Note: the PDK is modified. The flow below ran on ASAP7 with modified .lib files, in which the cells' delays, pin capacitances and power were randomly rescaled. The results are therefore not those of the original ASAP7. The other PDK files (.lef, .gds, wire RC) are unchanged.

<file path="config.mk">
export PLATFORM = asap7
export DESIGN_NAME = mem_arb
export DESIGN_NICKNAME = d
export VERILOG_FILES = /design/src/rtl/mem_arb_pkg.sv /design/src/rtl/mem_arb_pick.sv /design/src/rtl/reg_16b.sv /design/src/rtl/mem_arb.sv
export SDC_FILE = /design/constraint.sdc
export NUM_CORES = 1
export LEC_CHECK = 0
export CAP_MARGIN = 15
export CORE_UTILIZATION = 35
export CORNER = WC
export CTS_CLUSTER_DIAMETER = 10
export DETAILED_ROUTE_END_ITERATION = 7
export DONT_BUFFER_PORTS = 1
export PLACE_DENSITY_LB_ADDON = 0.15
export SLEW_MARGIN = 20
export SYNTH_ARGS = -nofsm -noshare
export SYNTH_HDL_FRONTEND = slang
export SYNTH_SLANG_ARGS = --single-unit
export WC_NLDM_LIB_FILES = /design/modified/asap7sc7p5t_AO_RVT_SS_nldm_211120.lib /design/modified/asap7sc7p5t_INVBUF_RVT_SS_nldm_220122.lib /design/modified/asap7sc7p5t_OA_RVT_SS_nldm_211120.lib /design/modified/asap7sc7p5t_SIMPLE_RVT_SS_nldm_211120.lib /design/modified/asap7sc7p5t_SEQ_RVT_SS_nldm_220123.lib
</file>
<file path="constraint.sdc">
# times in ps, capacitances in fF
create_clock -name clk -period 250 [get_ports clk]
set_input_delay 37.5 -clock clk [delete_from_list [all_inputs] [get_ports clk]]
set_output_delay 37.5 -clock clk [all_outputs]
set_load 0.5 [all_outputs]
</file>
<file path="src/rtl/mem_arb_pkg.sv">
// rtl/mem_arb_pkg.sv - shared encodings and width for the memory arbiter
package mem_arb_pkg;
  localparam int DW = 16;

  typedef enum logic [1:0] {
    IDLE  = 2'd0,
    ISSUE = 2'd1,
    WAIT  = 2'd2
  } state_t;

  typedef enum logic {
    OWN_I = 1'b0,
    OWN_D = 1'b1
  } owner_t;
endpackage

</file>
<file path="src/rtl/mem_arb_pick.sv">
// rtl/mem_arb_pick.sv - combinational requester pick
// Data side wins unless it was served last and the fetch side is waiting.
module mem_arb_pick
  import mem_arb_pkg::*;
(
  input  logic   i_req,
  input  logic   d_req,
  input  owner_t last_grant,
  output logic   grant_valid,
  output owner_t grant_owner
);
  always_comb begin
    grant_valid = i_req | d_req;
    grant_owner = OWN_I;
    if (d_req && !(last_grant == OWN_D && i_req)) grant_owner = OWN_D;
  end
endmodule

</file>
<file path="src/rtl/reg_16b.sv">
// rtl/reg_16b.sv - 16-bit load-enabled register with synchronous reset
module reg_16b (
  input  logic        clk,
  input  logic        rst,
  input  logic        en,
  input  logic [15:0] d,
  output logic [15:0] q
);
  logic [15:0] val_q, val_d;

  always_comb begin
    val_d = val_q;
    if (en) val_d = d;
  end

  always_ff @(posedge clk) begin
    if (rst) val_q <= '0;
    else     val_q <= val_d;
  end

  assign q = val_q;
endmodule

</file>
<file path="src/rtl/mem_arb.sv">
// rtl/mem_arb.sv - two-requester arbiter in front of one shared memory port
// Single outstanding access: IDLE grants, ISSUE presents the command, WAIT awaits m_done.
module mem_arb
  import mem_arb_pkg::*;
#(
  parameter int MAX_WAIT = 15
) (
  input  logic        clk,
  input  logic        rst,
  input  logic        i_req,
  input  logic [15:0] i_addr,
  input  logic        d_rd,
  input  logic        d_wr,
  input  logic [15:0] d_addr,
  input  logic [15:0] d_wdata,
  output logic        i_done,
  output logic        i_stall,
  output logic        d_done,
  output logic        d_stall,
  output logic [15:0] rdata,
  output logic        m_enable,
  output logic        m_wr,
  output logic [15:0] m_addr,
  output logic [15:0] m_wdata,
  input  logic        m_stall,
  input  logic        m_done,
  input  logic [15:0] m_rdata,
  output logic        err
);
  localparam int CW = $clog2(MAX_WAIT + 1);

  state_t          state_q, state_d;
  owner_t          owner_q, owner_d, last_grant_q, last_grant_d, pick_owner;
  logic            wr_q, wr_d, err_q, err_d;
  logic [CW-1:0]   cnt_q, cnt_d;
  logic [DW-1:0]   addr_q, wdata_q;
  logic            d_req, pick_valid, grant, done, issue;

  assign d_req = d_rd | d_wr;
  assign grant = (state_q == IDLE) && pick_valid;
  assign issue = (state_q == ISSUE);

  mem_arb_pick u_pick (
    .i_req       (i_req),
    .d_req       (d_req),
    .last_grant  (last_grant_q),
    .grant_valid (pick_valid),
    .grant_owner (pick_owner)
  );

  reg_16b u_addr (
    .clk (clk),
    .rst (rst),
    .en  (grant),
    .d   ((pick_owner == OWN_D) ? d_addr : i_addr),
    .q   (addr_q)
  );

  reg_16b u_wdata (
    .clk (clk),
    .rst (rst),
    .en  (grant),
    .d   ((pick_owner == OWN_D) ? d_wdata : '0),
    .q   (wdata_q)
  );

  always_comb begin
    state_d      = state_q;
    owner_d      = owner_q;
    last_grant_d = last_grant_q;
    wr_d         = wr_q;
    cnt_d        = cnt_q;
    err_d        = err_q | (d_rd & d_wr);
    done         = 1'b0;
    case (state_q)
      IDLE: begin
        if (pick_valid) begin
          state_d      = ISSUE;
          owner_d      = pick_owner;
          last_grant_d = pick_owner;
          wr_d         = (pick_owner == OWN_D) && d_wr;
          cnt_d        = '0;
        end
      end
      ISSUE: begin
        if (!m_stall && m_done) begin
          done    = 1'b1;
          state_d = IDLE;
        end else if (!m_stall) begin
          state_d = WAIT;
        end
      end
      WAIT: begin
        if (m_done) begin
          done    = 1'b1;
          state_d = IDLE;
        end
      end
      default: state_d = IDLE;
    endcase
    // Busy cycle without completion: count it, abandon the access on the last allowed one.
    if (state_q != IDLE && !done) begin
      cnt_d = cnt_q + CW'(1);
      if (cnt_q == CW'(MAX_WAIT - 1)) begin
        err_d   = 1'b1;
        state_d = IDLE;
      end
    end
  end

  always_ff @(posedge clk) begin
    if (rst) begin
      state_q      <= IDLE;
      owner_q      <= OWN_I;
      last_grant_q <= OWN_I;
      wr_q         <= 1'b0;
      cnt_q        <= '0;
      err_q        <= 1'b0;
    end else begin
      state_q      <= state_d;
      owner_q      <= owner_d;
      last_grant_q <= last_grant_d;
      wr_q         <= wr_d;
      cnt_q        <= cnt_d;
      err_q        <= err_d;
    end
  end

  assign m_enable = !rst && issue;
  assign m_wr     = !rst && issue && wr_q;
  assign m_addr   = (!rst && issue) ? addr_q : '0;
  assign m_wdata  = (!rst && issue) ? wdata_q : '0;
  assign i_done   = !rst && done && (owner_q == OWN_I);
  assign d_done   = !rst && done && (owner_q == OWN_D);
  assign rdata    = (!rst && done) ? m_rdata : '0;
  assign i_stall  = !rst && i_req && !i_done;
  assign d_stall  = !rst && d_req && !d_done;
  assign err      = !rst && err_q;
endmodule

</file>
<file path="asap7_excerpts/config.mk">
# Some lines of asap7/config.mk
# The design's config.mk overrides what is set with ?=.
export DONT_USE_CELLS          = *x1p*_ASAP7* *xp*_ASAP7*
export DONT_USE_CELLS          += SDF* ICG*
export PLACE_DENSITY ?= 0.60
export MIN_ROUTING_LAYER       ?= M2
export MIN_CLK_ROUTING_LAYER   ?= M4
export MAX_ROUTING_LAYER       ?= M7
</file>
<file path="asap7_excerpts/tech.lef">
# Some lines of asap7/lef/asap7_tech_1x_201209.lef
LAYER M1
  TYPE ROUTING ;
  DIRECTION VERTICAL ;
  PITCH 0.036 ;
  WIDTH 0.018 ;
END M1
LAYER M2
  TYPE ROUTING ;
  DIRECTION HORIZONTAL ;
  WIDTH 0.018 ;
  PITCH 0.045 0.036 ;
END M2
LAYER M3
  TYPE ROUTING ;
  DIRECTION VERTICAL ;
  PITCH 0.036 ;
  WIDTH 0.018 ;
END M3
LAYER M4
  TYPE ROUTING ;
  DIRECTION HORIZONTAL ;
  PITCH 0.048 ;
  WIDTH 0.024 ;
END M4
LAYER M5
  TYPE ROUTING ;
  DIRECTION VERTICAL ;
  PITCH 0.048 ;
  WIDTH 0.024 ;
END M5
LAYER M6
  TYPE ROUTING ;
  DIRECTION HORIZONTAL ;
  PITCH 0.064 ;
  WIDTH 0.032 ;
END M6
LAYER M7
  TYPE ROUTING ;
  DIRECTION VERTICAL ;
  PITCH 0.064 ;
  WIDTH 0.032 ;
  TYPE ROUTING ;
  DIRECTION VERTICAL ;
END M7
# Some lines of asap7/lef/asap7sc7p5t_28_R_1x_220121a.lef
SITE asap7sc7p5t
  CLASS CORE ;
  SIZE 0.054 BY 0.270 ;
END asap7sc7p5t
</file>
<file path="asap7_excerpts/setRC.tcl">
# Some lines of asap7/setRC.tcl
# Resistance in kohm and capacitance in fF, per um of wire. Final timing uses extracted values instead.
set_layer_rc -layer M2 -resistance 4.62311E-02 -capacitance 1.84542E-01
set_layer_rc -layer M3 -resistance 3.63251E-02 -capacitance 1.53955E-01
set_layer_rc -layer M4 -resistance 2.03083E-02 -capacitance 1.89434E-01
set_layer_rc -layer M5 -resistance 1.93005E-02 -capacitance 1.71593E-01
set_layer_rc -layer M6 -resistance 1.18619E-02 -capacitance 1.76146E-01
set_layer_rc -layer M7 -resistance 1.25311E-02 -capacitance 1.47030E-01
set_wire_rc -signal -resistance 3.23151E-02 -capacitance 1.73323E-01
set_wire_rc -clock -resistance 5.13971E-02 -capacitance 1.44549E-01
</file>
<file path="asap7_excerpts/modified/cells.lib">
/* modified .lib: these are not the original PDK's values */
/* Excerpt of the modified library that the flow read. Cells: for some kinds of gate, the type with
   the most total area after synthesis of the first run. Some cells of the worst setup path after
   synthesis of the first run are included. Delay tables are given for some arcs of that path, cut
   to the rows and columns near its slews and loads. The other tables are samples, cut to their
   first index points. Units and nominal conditions, the same in each file, are given once.
   Everything else is left out. */
/* /design/modified/asap7sc7p5t_AO_RVT_SS_nldm_211120.lib (modified) */
library (asap7sc7p5t_AO_RVT_SS_nldm_211120) {
  delay_model : table_lookup;
  capacitive_load_unit (1,ff);
  leakage_power_unit : "1pW";
  time_unit : "1ps";
  voltage_unit : "1V";
  nom_voltage : 0.63;
  lu_table_template (delay_template_7x7_x1) {
    variable_1 : input_net_transition;
    variable_2 : total_output_net_capacitance;
  }
  cell (AO21x1_ASAP7_75t_R) {
    area : 0.08748;
    leakage_power () {
      value : 1643.44;
    }
    pin (Y) {
      direction : output;
      function : "(A1 * A2) + (B)";
      timing () {
        related_pin : "A1";
        timing_sense : positive_unate;
        timing_type : combinational;
        cell_rise (delay_template_7x7_x1) {
          index_1 ("5, 10, 20");
          index_2 ("0.72, 1.44");
          values ( \
            "23.3039, 28.2628", \
            "24.4964, 29.4583", \
            "26.8029, 31.7324" \
          );
        }
      }
    }
    pin (A1) {
      direction : input;
      capacitance : 0.40646;
    }
    pin (A2) {
      direction : input;
      capacitance : 0.417319;
    }
    pin (B) {
      direction : input;
      capacitance : 0.418021;
    }
  }
}
/* /design/modified/asap7sc7p5t_INVBUF_RVT_SS_nldm_220122.lib (modified) */
library (asap7sc7p5t_INVBUF_RVT_SS_nldm_211120) {
  lu_table_template (delay_template_7x7_x1) {
    variable_1 : input_net_transition;
    variable_2 : total_output_net_capacitance;
  }
  cell (BUFx2_ASAP7_75t_R) {
    area : 0.0729;
    leakage_power () {
      value : 1188.12;
    }
    pin (Y) {
      direction : output;
      function : "A";
    }
    pin (A) {
      direction : input;
      capacitance : 0.481175;
    }
  }
  cell (BUFx3_ASAP7_75t_R) {
    area : 0.08748;
    pin (Y) {
      direction : output;
      function : "A";
      timing () {
        related_pin : "A";
        timing_sense : positive_unate;
        timing_type : combinational;
        cell_rise (delay_template_7x7_x1) {
          index_1 ("10, 20");
          index_2 ("2.88, 5.76, 11.52");
          values ( \
            "22.5293, 28.0937, 38.5957", \
            "25.628, 31.1847, 41.683" \
          );
        }
        cell_fall (delay_template_7x7_x1) {
          index_1 ("10, 20");
          index_2 ("2.88, 5.76");
          values ( \
            "24.7494, 29.4308", \
            "27.7853, 32.4782" \
          );
        }
      }
    }
    pin (A) {
      direction : input;
      capacitance : 0.558322;
    }
  }
  cell (BUFx4f_ASAP7_75t_R) {
    area : 0.11664;
    pin (Y) {
      direction : output;
      function : "A";
      timing () {
        related_pin : "A";
        timing_sense : positive_unate;
        timing_type : combinational;
        cell_fall (delay_template_7x7_x1) {
          index_1 ("10, 20, 40, 80");
          index_2 ("2.88, 5.76, 11.52");
          values ( \
            "23.0983, 26.8799, 33.3655", \
            "26.113, 29.8889, 36.3741", \
            "31.8708, 35.6859, 42.1664", \
            "40.5743, 44.6303, 51.3292" \
          );
        }
      }
    }
    pin (A) {
      direction : input;
      capacitance : 0.901181;
    }
  }
  cell (INVx1_ASAP7_75t_R) {
    area : 0.04374;
    leakage_power () {
      value : 834.446;
    }
    pin (Y) {
      direction : output;
      function : "!A";
      timing () {
        related_pin : "A";
        timing_sense : negative_unate;
        timing_type : combinational;
        cell_fall (delay_template_7x7_x1) {
          index_1 ("10, 20, 40");
          index_2 ("1.44, 2.88, 5.76");
          values ( \
            "11.0495, 16.8193, 28.2155", \
            "14.1558, 19.8921, 31.3398", \
            "19.2975, 26.1778, 37.6155" \
          );
        }
      }
    }
    pin (A) {
      direction : input;
      capacitance : 0.648218;
    }
  }
}
/* /design/modified/asap7sc7p5t_OA_RVT_SS_nldm_211120.lib (modified) */
library (asap7sc7p5t_OA_RVT_SS_nldm_211120) {
  lu_table_template (delay_template_7x7_x1) {
    variable_1 : input_net_transition;
    variable_2 : total_output_net_capacitance;
  }
  cell (OA211x2_ASAP7_75t_R) {
    area : 0.11664;
    leakage_power () {
      value : 1638.65;
    }
    pin (Y) {
      direction : output;
      function : "(A1 * B * C) + (A2 * B * C)";
      timing () {
        related_pin : "A1";
        timing_sense : positive_unate;
        timing_type : combinational;
        cell_fall (delay_template_7x7_x1) {
          index_1 ("10, 20");
          index_2 ("1.44, 2.88");
          values ( \
            "40.9712, 45.9767", \
            "42.8254, 47.8254" \
          );
        }
      }
    }
    pin (A1) {
      direction : input;
      capacitance : 0.529446;
    }
    pin (A2) {
      direction : input;
      capacitance : 0.563242;
    }
    pin (B) {
      direction : input;
      capacitance : 0.426982;
    }
    pin (C) {
      direction : input;
      capacitance : 0.438933;
    }
  }
}
/* /design/modified/asap7sc7p5t_SIMPLE_RVT_SS_nldm_211120.lib (modified) */
library (asap7sc7p5t_SIMPLE_RVT_SS_nldm_211120) {
  lu_table_template (delay_template_7x7_x1) {
    variable_1 : input_net_transition;
    variable_2 : total_output_net_capacitance;
  }
  power_lut_template (power_template_7x7_x1) {
    variable_1 : input_transition_time;
    variable_2 : total_output_net_capacitance;
  }
  cell (AND2x2_ASAP7_75t_R) {
    area : 0.08748;
    leakage_power () {
      value : 1716.43;
    }
    pin (Y) {
      direction : output;
      function : "(A * B)";
      timing () {
        related_pin : "B";
        timing_sense : positive_unate;
        timing_type : combinational;
        cell_fall (delay_template_7x7_x1) {
          index_1 ("10, 20");
          index_2 ("1.44, 2.88");
          values ( \
            "22.2987, 25.7791", \
            "24.9444, 28.423" \
          );
        }
      }
      internal_power () {
        related_pin : "B";
        rise_power (power_template_7x7_x1) {
          index_1 ("5, 10");
          index_2 ("1.44, 2.88");
          values ( \
            "0.184668, 0.192714", \
            "0.18241, 0.189923" \
          );
        }
      }
    }
    pin (A) {
      direction : input;
      capacitance : 0.487771;
    }
    pin (B) {
      direction : input;
      capacitance : 0.534523;
    }
  }
  cell (NAND2x1_ASAP7_75t_R) {
    area : 0.08748;
    leakage_power () {
      value : 1274.88;
    }
    pin (Y) {
      direction : output;
      function : "(!A) + (!B)";
      timing () {
        related_pin : "A";
        timing_sense : negative_unate;
        timing_type : combinational;
        cell_rise (delay_template_7x7_x1) {
          index_1 ("5, 10");
          index_2 ("0.72, 1.44, 2.88");
          values ( \
            "15.2472, 20.0818, 29.5474", \
            "16.9219, 21.7981, 31.303" \
          );
        }
      }
    }
    pin (A) {
      direction : input;
      capacitance : 0.749168;
    }
    pin (B) {
      direction : input;
      capacitance : 0.7488;
    }
  }
  cell (NOR2x1_ASAP7_75t_R) {
    area : 0.08748;
    leakage_power () {
      value : 1257.85;
    }
    pin (Y) {
      direction : output;
      function : "(!A * !B)";
      timing () {
        related_pin : "A";
        timing_sense : negative_unate;
        timing_type : combinational;
        cell_rise (delay_template_7x7_x1) {
          index_1 ("5, 10");
          index_2 ("0.72, 1.44");
          values ( \
            "7.80903, 10.4131", \
            "8.72301, 11.3464" \
          );
        }
      }
      internal_power () {
        related_pin : "B";
        rise_power (power_template_7x7_x1) {
          index_1 ("5, 10");
          index_2 ("0.72, 1.44, 2.88");
          values ( \
            "0.329476, 0.334271, 0.336904", \
            "0.320642, 0.326394, 0.331206" \
          );
        }
      }
    }
    pin (A) {
      direction : input;
      capacitance : 0.968411;
    }
    pin (B) {
      direction : input;
      capacitance : 0.984324;
    }
  }
  cell (OR5x1_ASAP7_75t_R) {
    area : 0.11664;
    leakage_power () {
      value : 698.367;
    }
    pin (Y) {
      direction : output;
      function : "(A) + (B) + (C) + (D) + (E)";
      timing () {
        related_pin : "A";
        timing_sense : positive_unate;
        timing_type : combinational;
        cell_rise (delay_template_7x7_x1) {
          index_1 ("5, 10, 20");
          index_2 ("0.72, 1.44");
          values ( \
            "14.7212, 17.8783", \
            "15.8355, 18.9955", \
            "18.1798, 21.3241" \
          );
        }
      }
    }
    pin (A) {
      direction : input;
      capacitance : 0.444413;
    }
    pin (B) {
      direction : input;
      capacitance : 0.39996;
    }
    pin (C) {
      direction : input;
      capacitance : 0.398538;
    }
    pin (D) {
      direction : input;
      capacitance : 0.399716;
    }
    pin (E) {
      direction : input;
      capacitance : 0.433936;
    }
  }
  cell (XNOR2x2_ASAP7_75t_R) {
    area : 0.16038;
    leakage_power () {
      value : 3771.95;
    }
    pin (Y) {
      direction : output;
      function : "(A * B) + (!A * !B)";
      timing () {
        related_pin : "A";
        timing_sense : positive_unate;
        timing_type : combinational;
        when : "B";
        cell_rise (delay_template_7x7_x1) {
          index_1 ("5, 10");
          index_2 ("1.44, 2.88, 5.76");
          values ( \
            "19.9801, 23.6674, 30.0384", \
            "20.8092, 24.4979, 30.8696" \
          );
        }
      }
    }
    pin (A) {
      direction : input;
      capacitance : 0.965344;
    }
    pin (B) {
      direction : input;
      capacitance : 0.918906;
    }
  }
}
/* /design/modified/asap7sc7p5t_SEQ_RVT_SS_nldm_220123.lib (modified) */
library (asap7sc7p5t_SEQ_RVT_SS_nldm_220123) {
  lu_table_template (delay_template_7x7) {
    variable_1 : input_net_transition;
    variable_2 : total_output_net_capacitance;
  }
  power_lut_template (passive_power_template_7x1) {
    variable_1 : input_transition_time;
  }
  cell (DFFHQNx1_ASAP7_75t_R) {
    area : 0.2916;
    leakage_power () {
      value : 3746.41;
    }
    pin (QN) {
      direction : output;
      function : "IQN";
      timing () {
        related_pin : "CLK";
        timing_sense : non_unate;
        timing_type : rising_edge;
        cell_rise (delay_template_7x7) {
          index_1 ("5, 10");
          index_2 ("0.72, 1.44");
          values ( \
            "39.9582, 44.3901", \
            "41.0063, 45.4352" \
          );
        }
      }
    }
    pin (CLK) {
      direction : input;
      capacitance : 0.401974;
      internal_power () {
        when : "(!D * !QN)";
        fall_power (passive_power_template_7x1) {
          index_1 ("5, 10");
          values ( \
            "0.528023, 0.525563" \
          );
        }
      }
    }
    pin (D) {
      direction : input;
      capacitance : 0.472253;
    }
    ff (IQN,IQNN) {
      clocked_on : "CLK";
      next_state : "!D";
    }
  }
}
</file>
(results with the modified .lib)
== The excerpt's cells in the synthesized netlist of the first run ==
{| class="wikitable"
|+ Cells by type
! library cell !! number !! area of all instances (µm²)
|-
| DFFHQNx1 || 41 || 11.956
|-
| NOR2x1 || 56 || 4.899
|-
| AND2x2 || 38 || 3.324
|-
| OA211x2 || 19 || 2.216
|-
| NAND2x1 || 21 || 1.837
|-
| AO21x1 || 16 || 1.400
|-
| BUFx2 || 15 || 1.094
|-
| INVx1 || 12 || 0.525
|-
| BUFx3 || 5 || 0.437
|-
| OR5x1 || 3 || 0.350
|-
| XNOR2x2 || 1 || 0.160
|-
| BUFx4f || 1 || 0.117
|-
| other types (18) || 65 || 6.984
|-
| total || 293 || 35.298
|}

== Slew, load and delay along the worst setup path after synthesis of the first run ==
OpenSTA, ideal clock, no wires.

* Path type: register to output
* Launch clock arrival: 0.0 ps

{| class="wikitable"
|+ Arc by arc
! library cell !! arc !! edge in and out !! input transition (ps) !! fanout !! load (fF) !! cell delay (ps) !! output arrival (ps)
|-
| DFFHQNx1 || CLK -> QN || rise -> rise || 0.0 || 1 || 0.56 || 37.9 || 37.9
|-
| BUFx3 || A -> Y || rise -> rise || 14.8 || 8 || 5.00 || 28.1 || 66.0
|-
| INVx1 || A -> Y || rise -> fall || 24.8 || 3 || 1.55 || 15.9 || 81.9
|-
| AND2x2 || B -> Y || fall -> fall || 17.4 || 2 || 1.13 || 23.5 || 105.4
|-
| OA211x2 || A1 -> Y || fall -> fall || 10.6 || 1 || 0.56 || 38.0 || 143.4
|-
| BUFx3 || A -> Y || fall -> fall || 16.4 || 9 || 5.18 || 30.4 || 173.9
|-
| BUFx4f || A -> Y || fall -> fall || 20.4 || 10 || 5.35 || 29.5 || 203.3
|-
| AND2x2 || B -> Y || fall -> fall || 17.1 || 1 || 0.50 || 21.9 || 225.2
|}

* Data arrival time: 225.2 ps
* Data required time: 212.5 ps
* Slack: -12.7 ps

(results with the modified .lib)
==> results of run 1 <==
-- through the flow --
stage	utilization (%)	hold WS, ps	worst slack [ps]	area (sq um)	total power [mW]
finish	45.41	3.104	-52.52	44.09	0.4397
global route	45.41	0.4416	-64.89	44.09	0.4526
CTS	42.42	0.5354	-54.76	41.19	0.4185
detailed placement	38.30	34.86	-0.6889	37.19	0.3308
global placement	38.30	34.93	3.669	37.19	0.3309
floorplan	-	52.65	1.255	35.44	0.3211
-- routing by layer --
layer / routed length (um) / vias up
M1: - / 1062
M7: 0 / -
M4: 71 / 82
M5: 68 / 0
M3: 404 / 179
M6: 0 / 0
M2: 344 / 1365
-- power groups by stage --
stage	clock (mW)	sequential, mW	combinational (mW)
2_1_floorplan	0	0.220	0.101
3_3_place_gp	0	0.221	0.110
3_5_place_dp	0	0.221	0.110
4_1_cts	0.0818	0.213	0.123
5_1_grt	0.0861	0.216	0.151
6_report	0.0803	0.215	0.145
-- worst max path at each step --
stage | endpoint | slack (ps) | depth (start not counted)
finish | rdata[5] | -53 | 5
global route | rdata[5] | -65 | 5
CTS | rdata[11] | -55 | 5
detailed placement | state_q[0] | -0.7 | 5
global placement | state_q[0] | 4 | 5
floorplan | rdata[10] | 1 | 7
-- final cells by class --
cell class	count	area, sq um	area share (%)
sequential	41	11.96	27.12
multi-input combinational	217	22.16	50.26
timing repair buffer	59	6.532	14.81
clock buffer	7	0.6124	1.389
tap	72	2.100	4.762
clock inverter	1	0.07290	0.1653
inverter	13	0.6561	1.488
-- flip-flops by register name (all words and copies together), names as in the netlist --
| signal | flops |
|---|---|
| u_wdata.q | 16 |
| u_addr.q | 16 |
| err_q | 1 |
| cnt_q | 4 |
| last_grant_q | 1 |
| state_q | 2 |
| wr_q | 1 |
-- cells in the mapped netlist (2+ instances only) --
library cell,n,area [sq um]
AO21x1,16,1.400
OAI21x1,3,0.3499
INVx1,12,0.5249
OA211x2,19,2.216
OR5x1,3,0.3499
BUFx6f,4,0.5832
OR3x1,2,0.1750
BUFx3,5,0.4374
AND4x1,2,0.2041
OA21x2,19,1.939
AND2x2,38,3.324
NAND2x1,21,1.837
DFFHQNx1,41,11.96
BUFx2,15,1.094
NOR2x1,56,4.899
AND3x1,23,2.012
-- worst max-delay path, stage by stage (launching register included) --
cell and delay (ps):
DFFHQNx1 63, INVx2 14, AND3x1 30, OA211x2 42, BUFx6f 28, AND2x2 22
-- timing repair --
action	in CTS	in global routing
resized for setup	25	30
pin swaps	4	27
cloned	3	7
endpoints found under the hold margin	21	1
setup buffers	7	7
setup endpoints to repair	55	90
hold buffers	20	1
-- kinds of logic after synthesis --
| group | count (synthesis) |
|---|---|
| and+or+nand+nor | 150 |
| buffers and inverters | 38 |
| DFF | 41 |
| AOI/OAI and AO/OA | 63 |
| xor gates and xnor gates | 1 |
==> impl_metrics.ini, run 1 <==
[finish]
layout_commonest_cell = NOR2x1
drive_gt1_share_pct = 50.59
num-nets-final = 408
stdcell_count = 410
antennaDiodeCount = 0
n_fill_cell = 512
syn_to_final_growth_pct = 24.91
final_cell_mix = NOR2x1 (49), DFFHQNx1 (41), AND2x2 (31)

[floorplan]
die_area_sq_um = 145.0
die_w_um = 12.04
die_h_um = 12.04
row_count = 36
coreArea_sq_um = 97.10
start_util_pct = 36.35
ioPinCount = 126

[timing]
final.setup.worst_slack_ps = -52.52
period_needed_ps = 302.5
max_freq_mhz = 3306
maxSlewViolCount = 0
fin_worst_skew_ps = 6.107
finalSetupViolCount = 78
tightest_slew_ps = 71.87
grt_setup_unrepaired = yes
period_share_pct = 121.0
hold_viol_final = 0
relSlewSlack_pct = 77.54
fin_tns_setup_ps = -2409

[cts]
htreeDepth = 2
clk_latency_ps = 64
cts_buffer_depth = 2
cts-buffers-inserted = 5
cts.sink_count = 41
cts_tree = built
path_clk_slew_ps = 46
root_buffer = BUFx2

[placed_design]
globalplace.congestion = 0.5151
place_inst = 358
port_buffers = 0
hpwlAfterDp_um = 566

[power_and_ir_drop]
p_int_mw = 0.3246
p_switching_mw = 0.1146
swShare_pct = 26.06
vdd_ir_drop_max_mv = 2.725
pwr-share-seq_pct = 48.8
p_clk_share_pct = 18.3
power_leakage_nw = 501.0
power_density_nw_per_um2 = 9973
pwr-share-comb_pct = 32.9

[route]
routed_wl_um = 888
drc = 0
routed_via_density = 6.556
drt_iter0_markers = 45
dr.pass1.iters = 2
ant_nets = 0
via_count = 2688
wl_per_cell_um = 2.166

[worst_setup_path]
r2r_cells = 7
worstReg2RegEnd = state_q[0]
critical_path_class = reg -> out
reg2reg_slack_ps = -21
cp_max_fo = 10
crit_start = state_q[0]
worstPathRequired_ps = 213
r2r_start = state_q[1]
start_kind = register
crit_arrival_ps = 265
cp-end-kind = output pin

[job]
max_cap_violations = 0

[synth]
syn_area_per_cell_sq_um = 0.1205
syn_area_sq_um = 35.30
seq_area_frac_synth_pct = 33.87
synth_comb_area_leader = simple AND/OR/NAND/NOR gates
synthSimpleGateAreaFrac_pct = 38.08
synth_cell_types = 30
ys_async_sr_fraction_pct = 0
synthAdderAreaFrac_pct = 0
synth_nets = 364
synthXorXnorAreaFrac_pct = 0.4544
synth_warnings = 1
synth_seq_cells = 41
synth_compound_area_share_pct = 19.62
synthCells = 293
synth-main-ff-cell = DFFHQNx1

[min_path]
hold_end = err_q
hold_start = d_rd
holdPathStages = 3
hold_class = in -> reg

[global_routing]
grt_use_total_pct = 6.685
grt_use_m2_pct = 14.39
grtUsagem4_pct = 2.634
m3_usage_pct = 12.46
grt_max_degree = 41
grt_pass1_vias = 2583
grt_pass1_wl_um = 1273
grt_busiest_layer = M2
grt_overflow = 0

[status]
violations = negative setup slack
status = finished with violations
(Power assumes the default switching activity.)
==> run 2, diff against run 1 <==
Settings changed: CORE_UTILIZATION 35 to 57.
(results with the modified .lib)
==> run 2 against run 1 <==
Compared with the run above:
- the run still ends with negative setup slack unresolved
- sequential share of layout area increased by 2.0 points
- power decreased by 1.8%
- flip-flop and latch count unchanged
- core utilization increased by 24 points
- clock-buffer cell count unchanged
- critical path type unchanged
- critical endpoint is now rdata[10]
- largest cell class unchanged
==> impl_metrics.ini, run 2 (same netlist as run 1, synthesis figures left out) <==
[status]
status = finished with violations
violations = negative setup slack

[power_and_ir_drop]
power_leakage_nw = 460.1
power_density_nw_per_um2 = 10520
vdd_ir_drop_max_mv = 2.663

[worst_setup_path]
cp_cell_sequence = INVx2 > AND3x1 > OA211x2 > BUFx6f > AND2x2
crit_end = rdata[10]
critical_path_class = reg -> out
r2r_cells = 7
crit_cells = 5
r2r_start = state_q[1]
crit_buf_inv = 2
crit_arrival_ps = 264
crit_slowest_cell = DFFHQNx1
cp_top_family = flip-flops
worstReg2RegEnd = cnt_q[3]
slowest_delay_ps = 64
crit_start = state_q[0]
worstPathRequired_ps = 213
cp_max_fo = 8
cp-end-kind = output pin
reg2reg_slack_ps = -9
start_kind = register

[floorplan]
die_w_um = 9.869
row_count = 28
ioPinCount = 126
die_h_um = 9.869
start_util_pct = 59.63
coreArea_sq_um = 59.19
die_area_sq_um = 97.40

[route]
drc = 0
ant_nets = 0
drt_iter0_markers = 65
dr.pass1.iters = 4
routed_via_density = 7.005
via_count = 2704
routed_wl_um = 765
wl_per_cell_um = 1.982

[timing]
relSlewSlack_pct = 76.93
tightest_slew_ps = 73.82
finalSetupViolCount = 57
fin_tns_setup_ps = -2300
hold_viol_final = 0
worst_hold_slack_ps = 5.790
fin_worst_skew_ps = 6.705
max_freq_mhz = 3313
period_share_pct = 120.7
period_needed_ps = 301.8
maxSlewViolCount = 0
final.setup.worst_slack_ps = -51.85
grt_setup_unrepaired = yes

[cts]
clk_latency_ps = 66
path_clk_slew_ps = 49
htreeDepth = 2
cts.sink_count = 41
cts_buffer_depth = 2
cts_tree = built
cts-buffers-inserted = 5
root_buffer = BUFx2

[global_routing]
grt_pass1_vias = 2595
grt_overflow = 0
grt_pass1_wl_um = 1148
grt_use_total_pct = 9.017
grt_max_degree = 41

[finish]
antennaDiodeCount = 0
drive_gt1_share_pct = 44.85
final_cell_mix = NOR2x1 (56), DFFHQNx1 (41), AND2x2 (37)
layout_commonest_cell = NOR2x1
num-nets-final = 400
postLayoutCoreUtil_pct = 69.34
syn_to_final_growth_pct = 16.27
stdcell_count = 386

[min_path]
holdPathStages = 3
hold_class = in -> reg

[placed_design]
place_inst = 339
hpwlAfterDp_um = 518.5
globalplace.congestion = 0.5296
port_buffers = 0
dp_slack_ps = 0.1588

[job]
max_cap_violations = 0
-- run 2: cell types whose count changed in the layout (fill, tap and decap cells not counted), moves of 2 or more --
cell / before / now
NOR2x2: 7 / 0
AND2x2: 31 / 37
INVx1: 8 / 10
AND2x4: 9 / 1
NAND2x1: 16 / 21
BUFx6f: 20 / 13
NOR2x1: 49 / 56
NAND2x2: 6 / 1
-- run 2: repair_timing --
action | in CTS | in global routing
endpoints found under the setup margin | 56 | 82
setup buffers | 8 | 3
resized for setup | 12 | 10
endpoints found under the hold margin | 21 | 1
hold buffers | 22 | 1
gates cloned | 2 | 3
pin swaps | 4 | 5
-- run 2: final cells by class --
class	instances	area [sq um]
Clock inverter	1	0.07290
Clock buffer	7	0.8019
Tap cell	56	1.633
Sequential cell	41	11.96
Multi-Input combinational cell	214	20.63
Timing Repair Buffer	54	5.336
Inverter	13	0.6124
Fill cell	298	18.15
-- run 2: worst register-to-register path: stages (launching register included) --
cell      delay [ps]
DFFHQNx1          61
INVx2             13
BUFx3             22
BUFx3             21
AND3x1            19
OR5x1             52
OR5x1             46
OAI21x1           11
-- run 2: where the power goes --
| part | leakage [nW] | internal [mW] | total [mW] | switching [mW] |
|---|---|---|---|---|
| logic | 316 | 0.0760 | 0.124 | 0.0475 |
| clock network | 9.87 | 0.0453 | 0.0946 | 0.0493 |
| registers | 134 | 0.202 | 0.213 | 0.0117 |
| total | 460 | 0.323 | 0.432 | 0.109 |
-- run 2: metrics by stage --
stage / power, mW / area, sq um
after detailed placement: 0.3293 / 36.51
after global routing: 0.4421 / 41.04
after floorplan: 0.3211 / 35.44
after CTS: 0.4273 / 40.18
final: 0.4318 / 41.04
after global placement: 0.3291 / 36.51
-- run 2: how the worst min path moves through the flow --
stage | startpoint | endpoint
6_report | i_req | wr_q
2_1_floorplan | m_done | state_q[1]
3_5_place_dp | rst | err_q
5_1_grt | i_req | wr_q
3_3_place_gp | rst | err_q
4_1_cts | d_wr | wr_q
-- run 2: routing by layer --
metal,part of all wire (%),up-vias,GRT usage [%],routed length (um)
M6,0,0,0,0
M5,9.0,0,5.642,69
M7,0,-,0,0
M1,-,1043,-,-
M3,43,211,16.54,330
M2,35,1369,18.02,271
M4,12,81,4.423,94
==> run 3, diff against run 2 <==
--- a/config.mk
+++ b/config.mk
@@ -11,2 +11,3 @@
 export CTS_CLUSTER_DIAMETER = 10
+export CTS_CLUSTER_SIZE = 12
 export DETAILED_ROUTE_END_ITERATION = 7
@@ -17,2 +18,4 @@
 export SYNTH_HDL_FRONTEND = slang
+export SYNTH_HIERARCHICAL = 1
+export SYNTH_MINIMUM_KEEP_SIZE = 0
 export SYNTH_SLANG_ARGS = --single-unit
==> constraint.sdc (replaced) <==
# times in ps, capacitances in fF
create_clock -name clk -period 250 [get_ports clk]
set_input_delay 50 -clock clk [delete_from_list [all_inputs] [get_ports clk]]
set_output_delay 50 -clock clk [all_outputs]
set_load 0.5 [all_outputs]
(results with the modified .lib)
==> run 3 against run 2 <==
Compared with the run above:
- the run still ends with negative setup slack unresolved
- clock-buffer cell count is the same
- combinational power up 30%
- routed wire length is 6.5% higher
- non-clock buffer count down 7
- maximum frequency down 7.1%
- via count increased by 4.1%
- core utilization increased by 0.99 points
- synthesized cell count is 25% higher
- area after synthesis grew 14%
- final area rose by 16%
- register-to-register slack got worse by 51 ps
- largest cell class unchanged
==> impl_metrics.ini, run 3 <==
[timing]
hold_viol_final = 0
period_share_pct = 130.0
final.setup.worst_slack_ps = -75.03
tightest_slew_ps = 244.5
finalSetupViolCount = 58
maxSlewViolCount = 0
max_freq_mhz = 3077
fin_worst_skew_ps = 7.022
grt_setup_unrepaired = yes
period_needed_ps = 325.0
relSlewSlack_pct = 23.59

[route]
ant_nets = 0
via_count = 2815
wl_m3_um = 349
drt_iter0_markers = 109
routed_wl_um = 815
dr.pass1.iters = 2
drc = 0
m4RoutedLength_um = 83
routed_via_density = 6.369
wl_m2_um = 303
wl_per_cell_um = 1.844

[status]
violations = negative setup slack
status = finished with violations

[synth]
yosysMostFrequentCell = AND2x2
synthCells = 366
synth_nets = 437
netlist_top_cells_area = DFFHQNx1 (30%), AND2x2 (19%), AOI21x1 (9.5%)
synth-main-ff-cell = DFFHQNx1
synth_warnings = 35
syn_area_sq_um = 40.36
synth_top_area_share_pct = 29.62
synth_cell_types = 27
syn_area_per_cell_sq_um = 0.1103
synth_common_cells = AND2x2 (86), INVx1 (44), DFFHQNx1 (41), NAND2x1 (35), AOI21x1 (33)
seq_area_frac_synth_pct = 29.62
synth_seq_cells = 41
synth.largest_area_cell = DFFHQNx1
ys_async_sr_fraction_pct = 0

[floorplan]
row_count = 30
ioPinCount = 126
die_h_um = 10.41
die_area_sq_um = 108.5
coreArea_sq_um = 67.80
start_util_pct = 59.53
die_w_um = 10.41

[worst_setup_path]
cp-end-kind = output pin
worstPathRequired_ps = 200
crit_slowest_cell = DFFHQNx1
critical_path_class = reg -> out
cp_max_fo = 10
slowest_delay_ps = 65
r2r_start = state_q[0]
crit_arrival_ps = 275
crit_start = state_q[0]
cp_cell_sequence = INVx3 > AND3x1 > OA211x2 > BUFx6f > AND2x2
start_kind = register

[cts]
htreeDepth = 2
cts_buffer_depth = 2
clk_latency_ps = 65
root_buffer = BUFx2
path_clk_slew_ps = 48
cts_tree = built
cts-buffers-inserted = 5
cts.sink_count = 41

[global_routing]
grt_pass1_wl_um = 1250
grt_pass1_vias = 2695
grt_use_total_pct = 8.765
grt_overflow = 0
grt_max_degree = 37

[finish]
num-nets-final = 452
layout_commonest_cell = AND2x2
antennaDiodeCount = 0
final_cell_mix = AND2x2 (64), INVx1 (41), DFFHQNx1 (41)
drive_gt1_share_pct = 53.66
syn_to_final_growth_pct = 18.14

[power_and_ir_drop]
power_density_nw_per_um2 = 9357
vdd_ir_drop_max_mv = 3.108
total_power_mw = 0.4461
power_leakage_nw = 614.4

[placed_design]
dp_slack_ps = -22.40
hpwlAfterDp_um = 593.8
globalplace.congestion = 0.5257
port_buffers = 0

[min_path]
hold_start = m_done
hold_class = in -> reg

[job]
max_cap_violations = 0
==> run 3: per-stage QoR <==
step / instances / utilization, % / hold slack, ps / TNS [ps] / cell area, sq um
after floorplan: 366 / - / 52.23 / -533.3 / 43.05
after CTS: 432 / 66.92 / 3.485 / -3355 / 45.37
after detailed placement: 414 / 63.81 / 51.42 / -410.8 / 43.26
after global placement: 414 / 63.81 / 50.44 / -321.5 / 43.26
final: 442 / 70.32 / 3.458 / -4043 / 47.68
after global routing: 442 / 70.32 / 3.264 / -4613 / 47.68
==> run 3: final timing paths <==
path	slack [ps]	to	depth (start not counted)
worst max-delay path	-75	rdata[1]	5
worst min-delay path	3	state_q[1]	3
worst max register to register	-60	cnt_q[1]	9
worst min register to register	56	cnt_q[0]	1
==> run 3: kinds of logic after synthesis <==
| family | count (synthesis) | synth area share [%] |
|---|---|---|
| simple gates | 172 | 38.04 |
| buf+inv | 86 | 14.20 |
| compound gates | 66 | 17.70 |
| flops | 41 | 29.62 |
| xor+xnor | 1 | 0.4335 |
==> run 3: cell type report <==
cell class,count,area [sq um]
Clock buffer,7,0.6124
Inverter,47,2.202
Sequential cell,41,11.96
Fill cell,387,20.12
Clock inverter,1,0.07290
Timing Repair Buffer,47,6.138
Multi-Input combinational cell,239,24.95
Tap cell,60,1.750
==> run 3: timing repair <==
action | CTS | global route
setup buffers | 5 | 7
hold endpoints to repair | 36 | 0
gates resized for setup | 13 | 28
gates cloned | 3 | 4
hold buffers | 2 | 0
pin swaps | 7 | 9
setup endpoints to repair | 54 | 89
==> run 3: per-layer routing <==
layer  track usage (%)  share of wire [%]
M2               18.73                 37
M5               4.919                9.6
M6                   0                  0
M3               15.71                 43
M7                   0                  0
M4               4.028                 10
==> run 3: critical path, delay by kind of cell, from the launching register on <==
| family | cells | cell delay [ps] |
|---|---|---|
| and+or+nand+nor | 2 | 53 |
| buffers and inverters | 2 | 45 |
| DFF | 1 | 65 |
| AOI/OAI and AO/OA | 1 | 46 |
==> run 3: power by group <==
| group | internal [mW] | total, mW | switching [mW] |
|---|---|---|---|
| combinational | 0.102 | 0.161 | 0.0582 |
| sequential | 0.199 | 0.206 | 0.00721 |
| clock | 0.0323 | 0.0788 | 0.0465 |
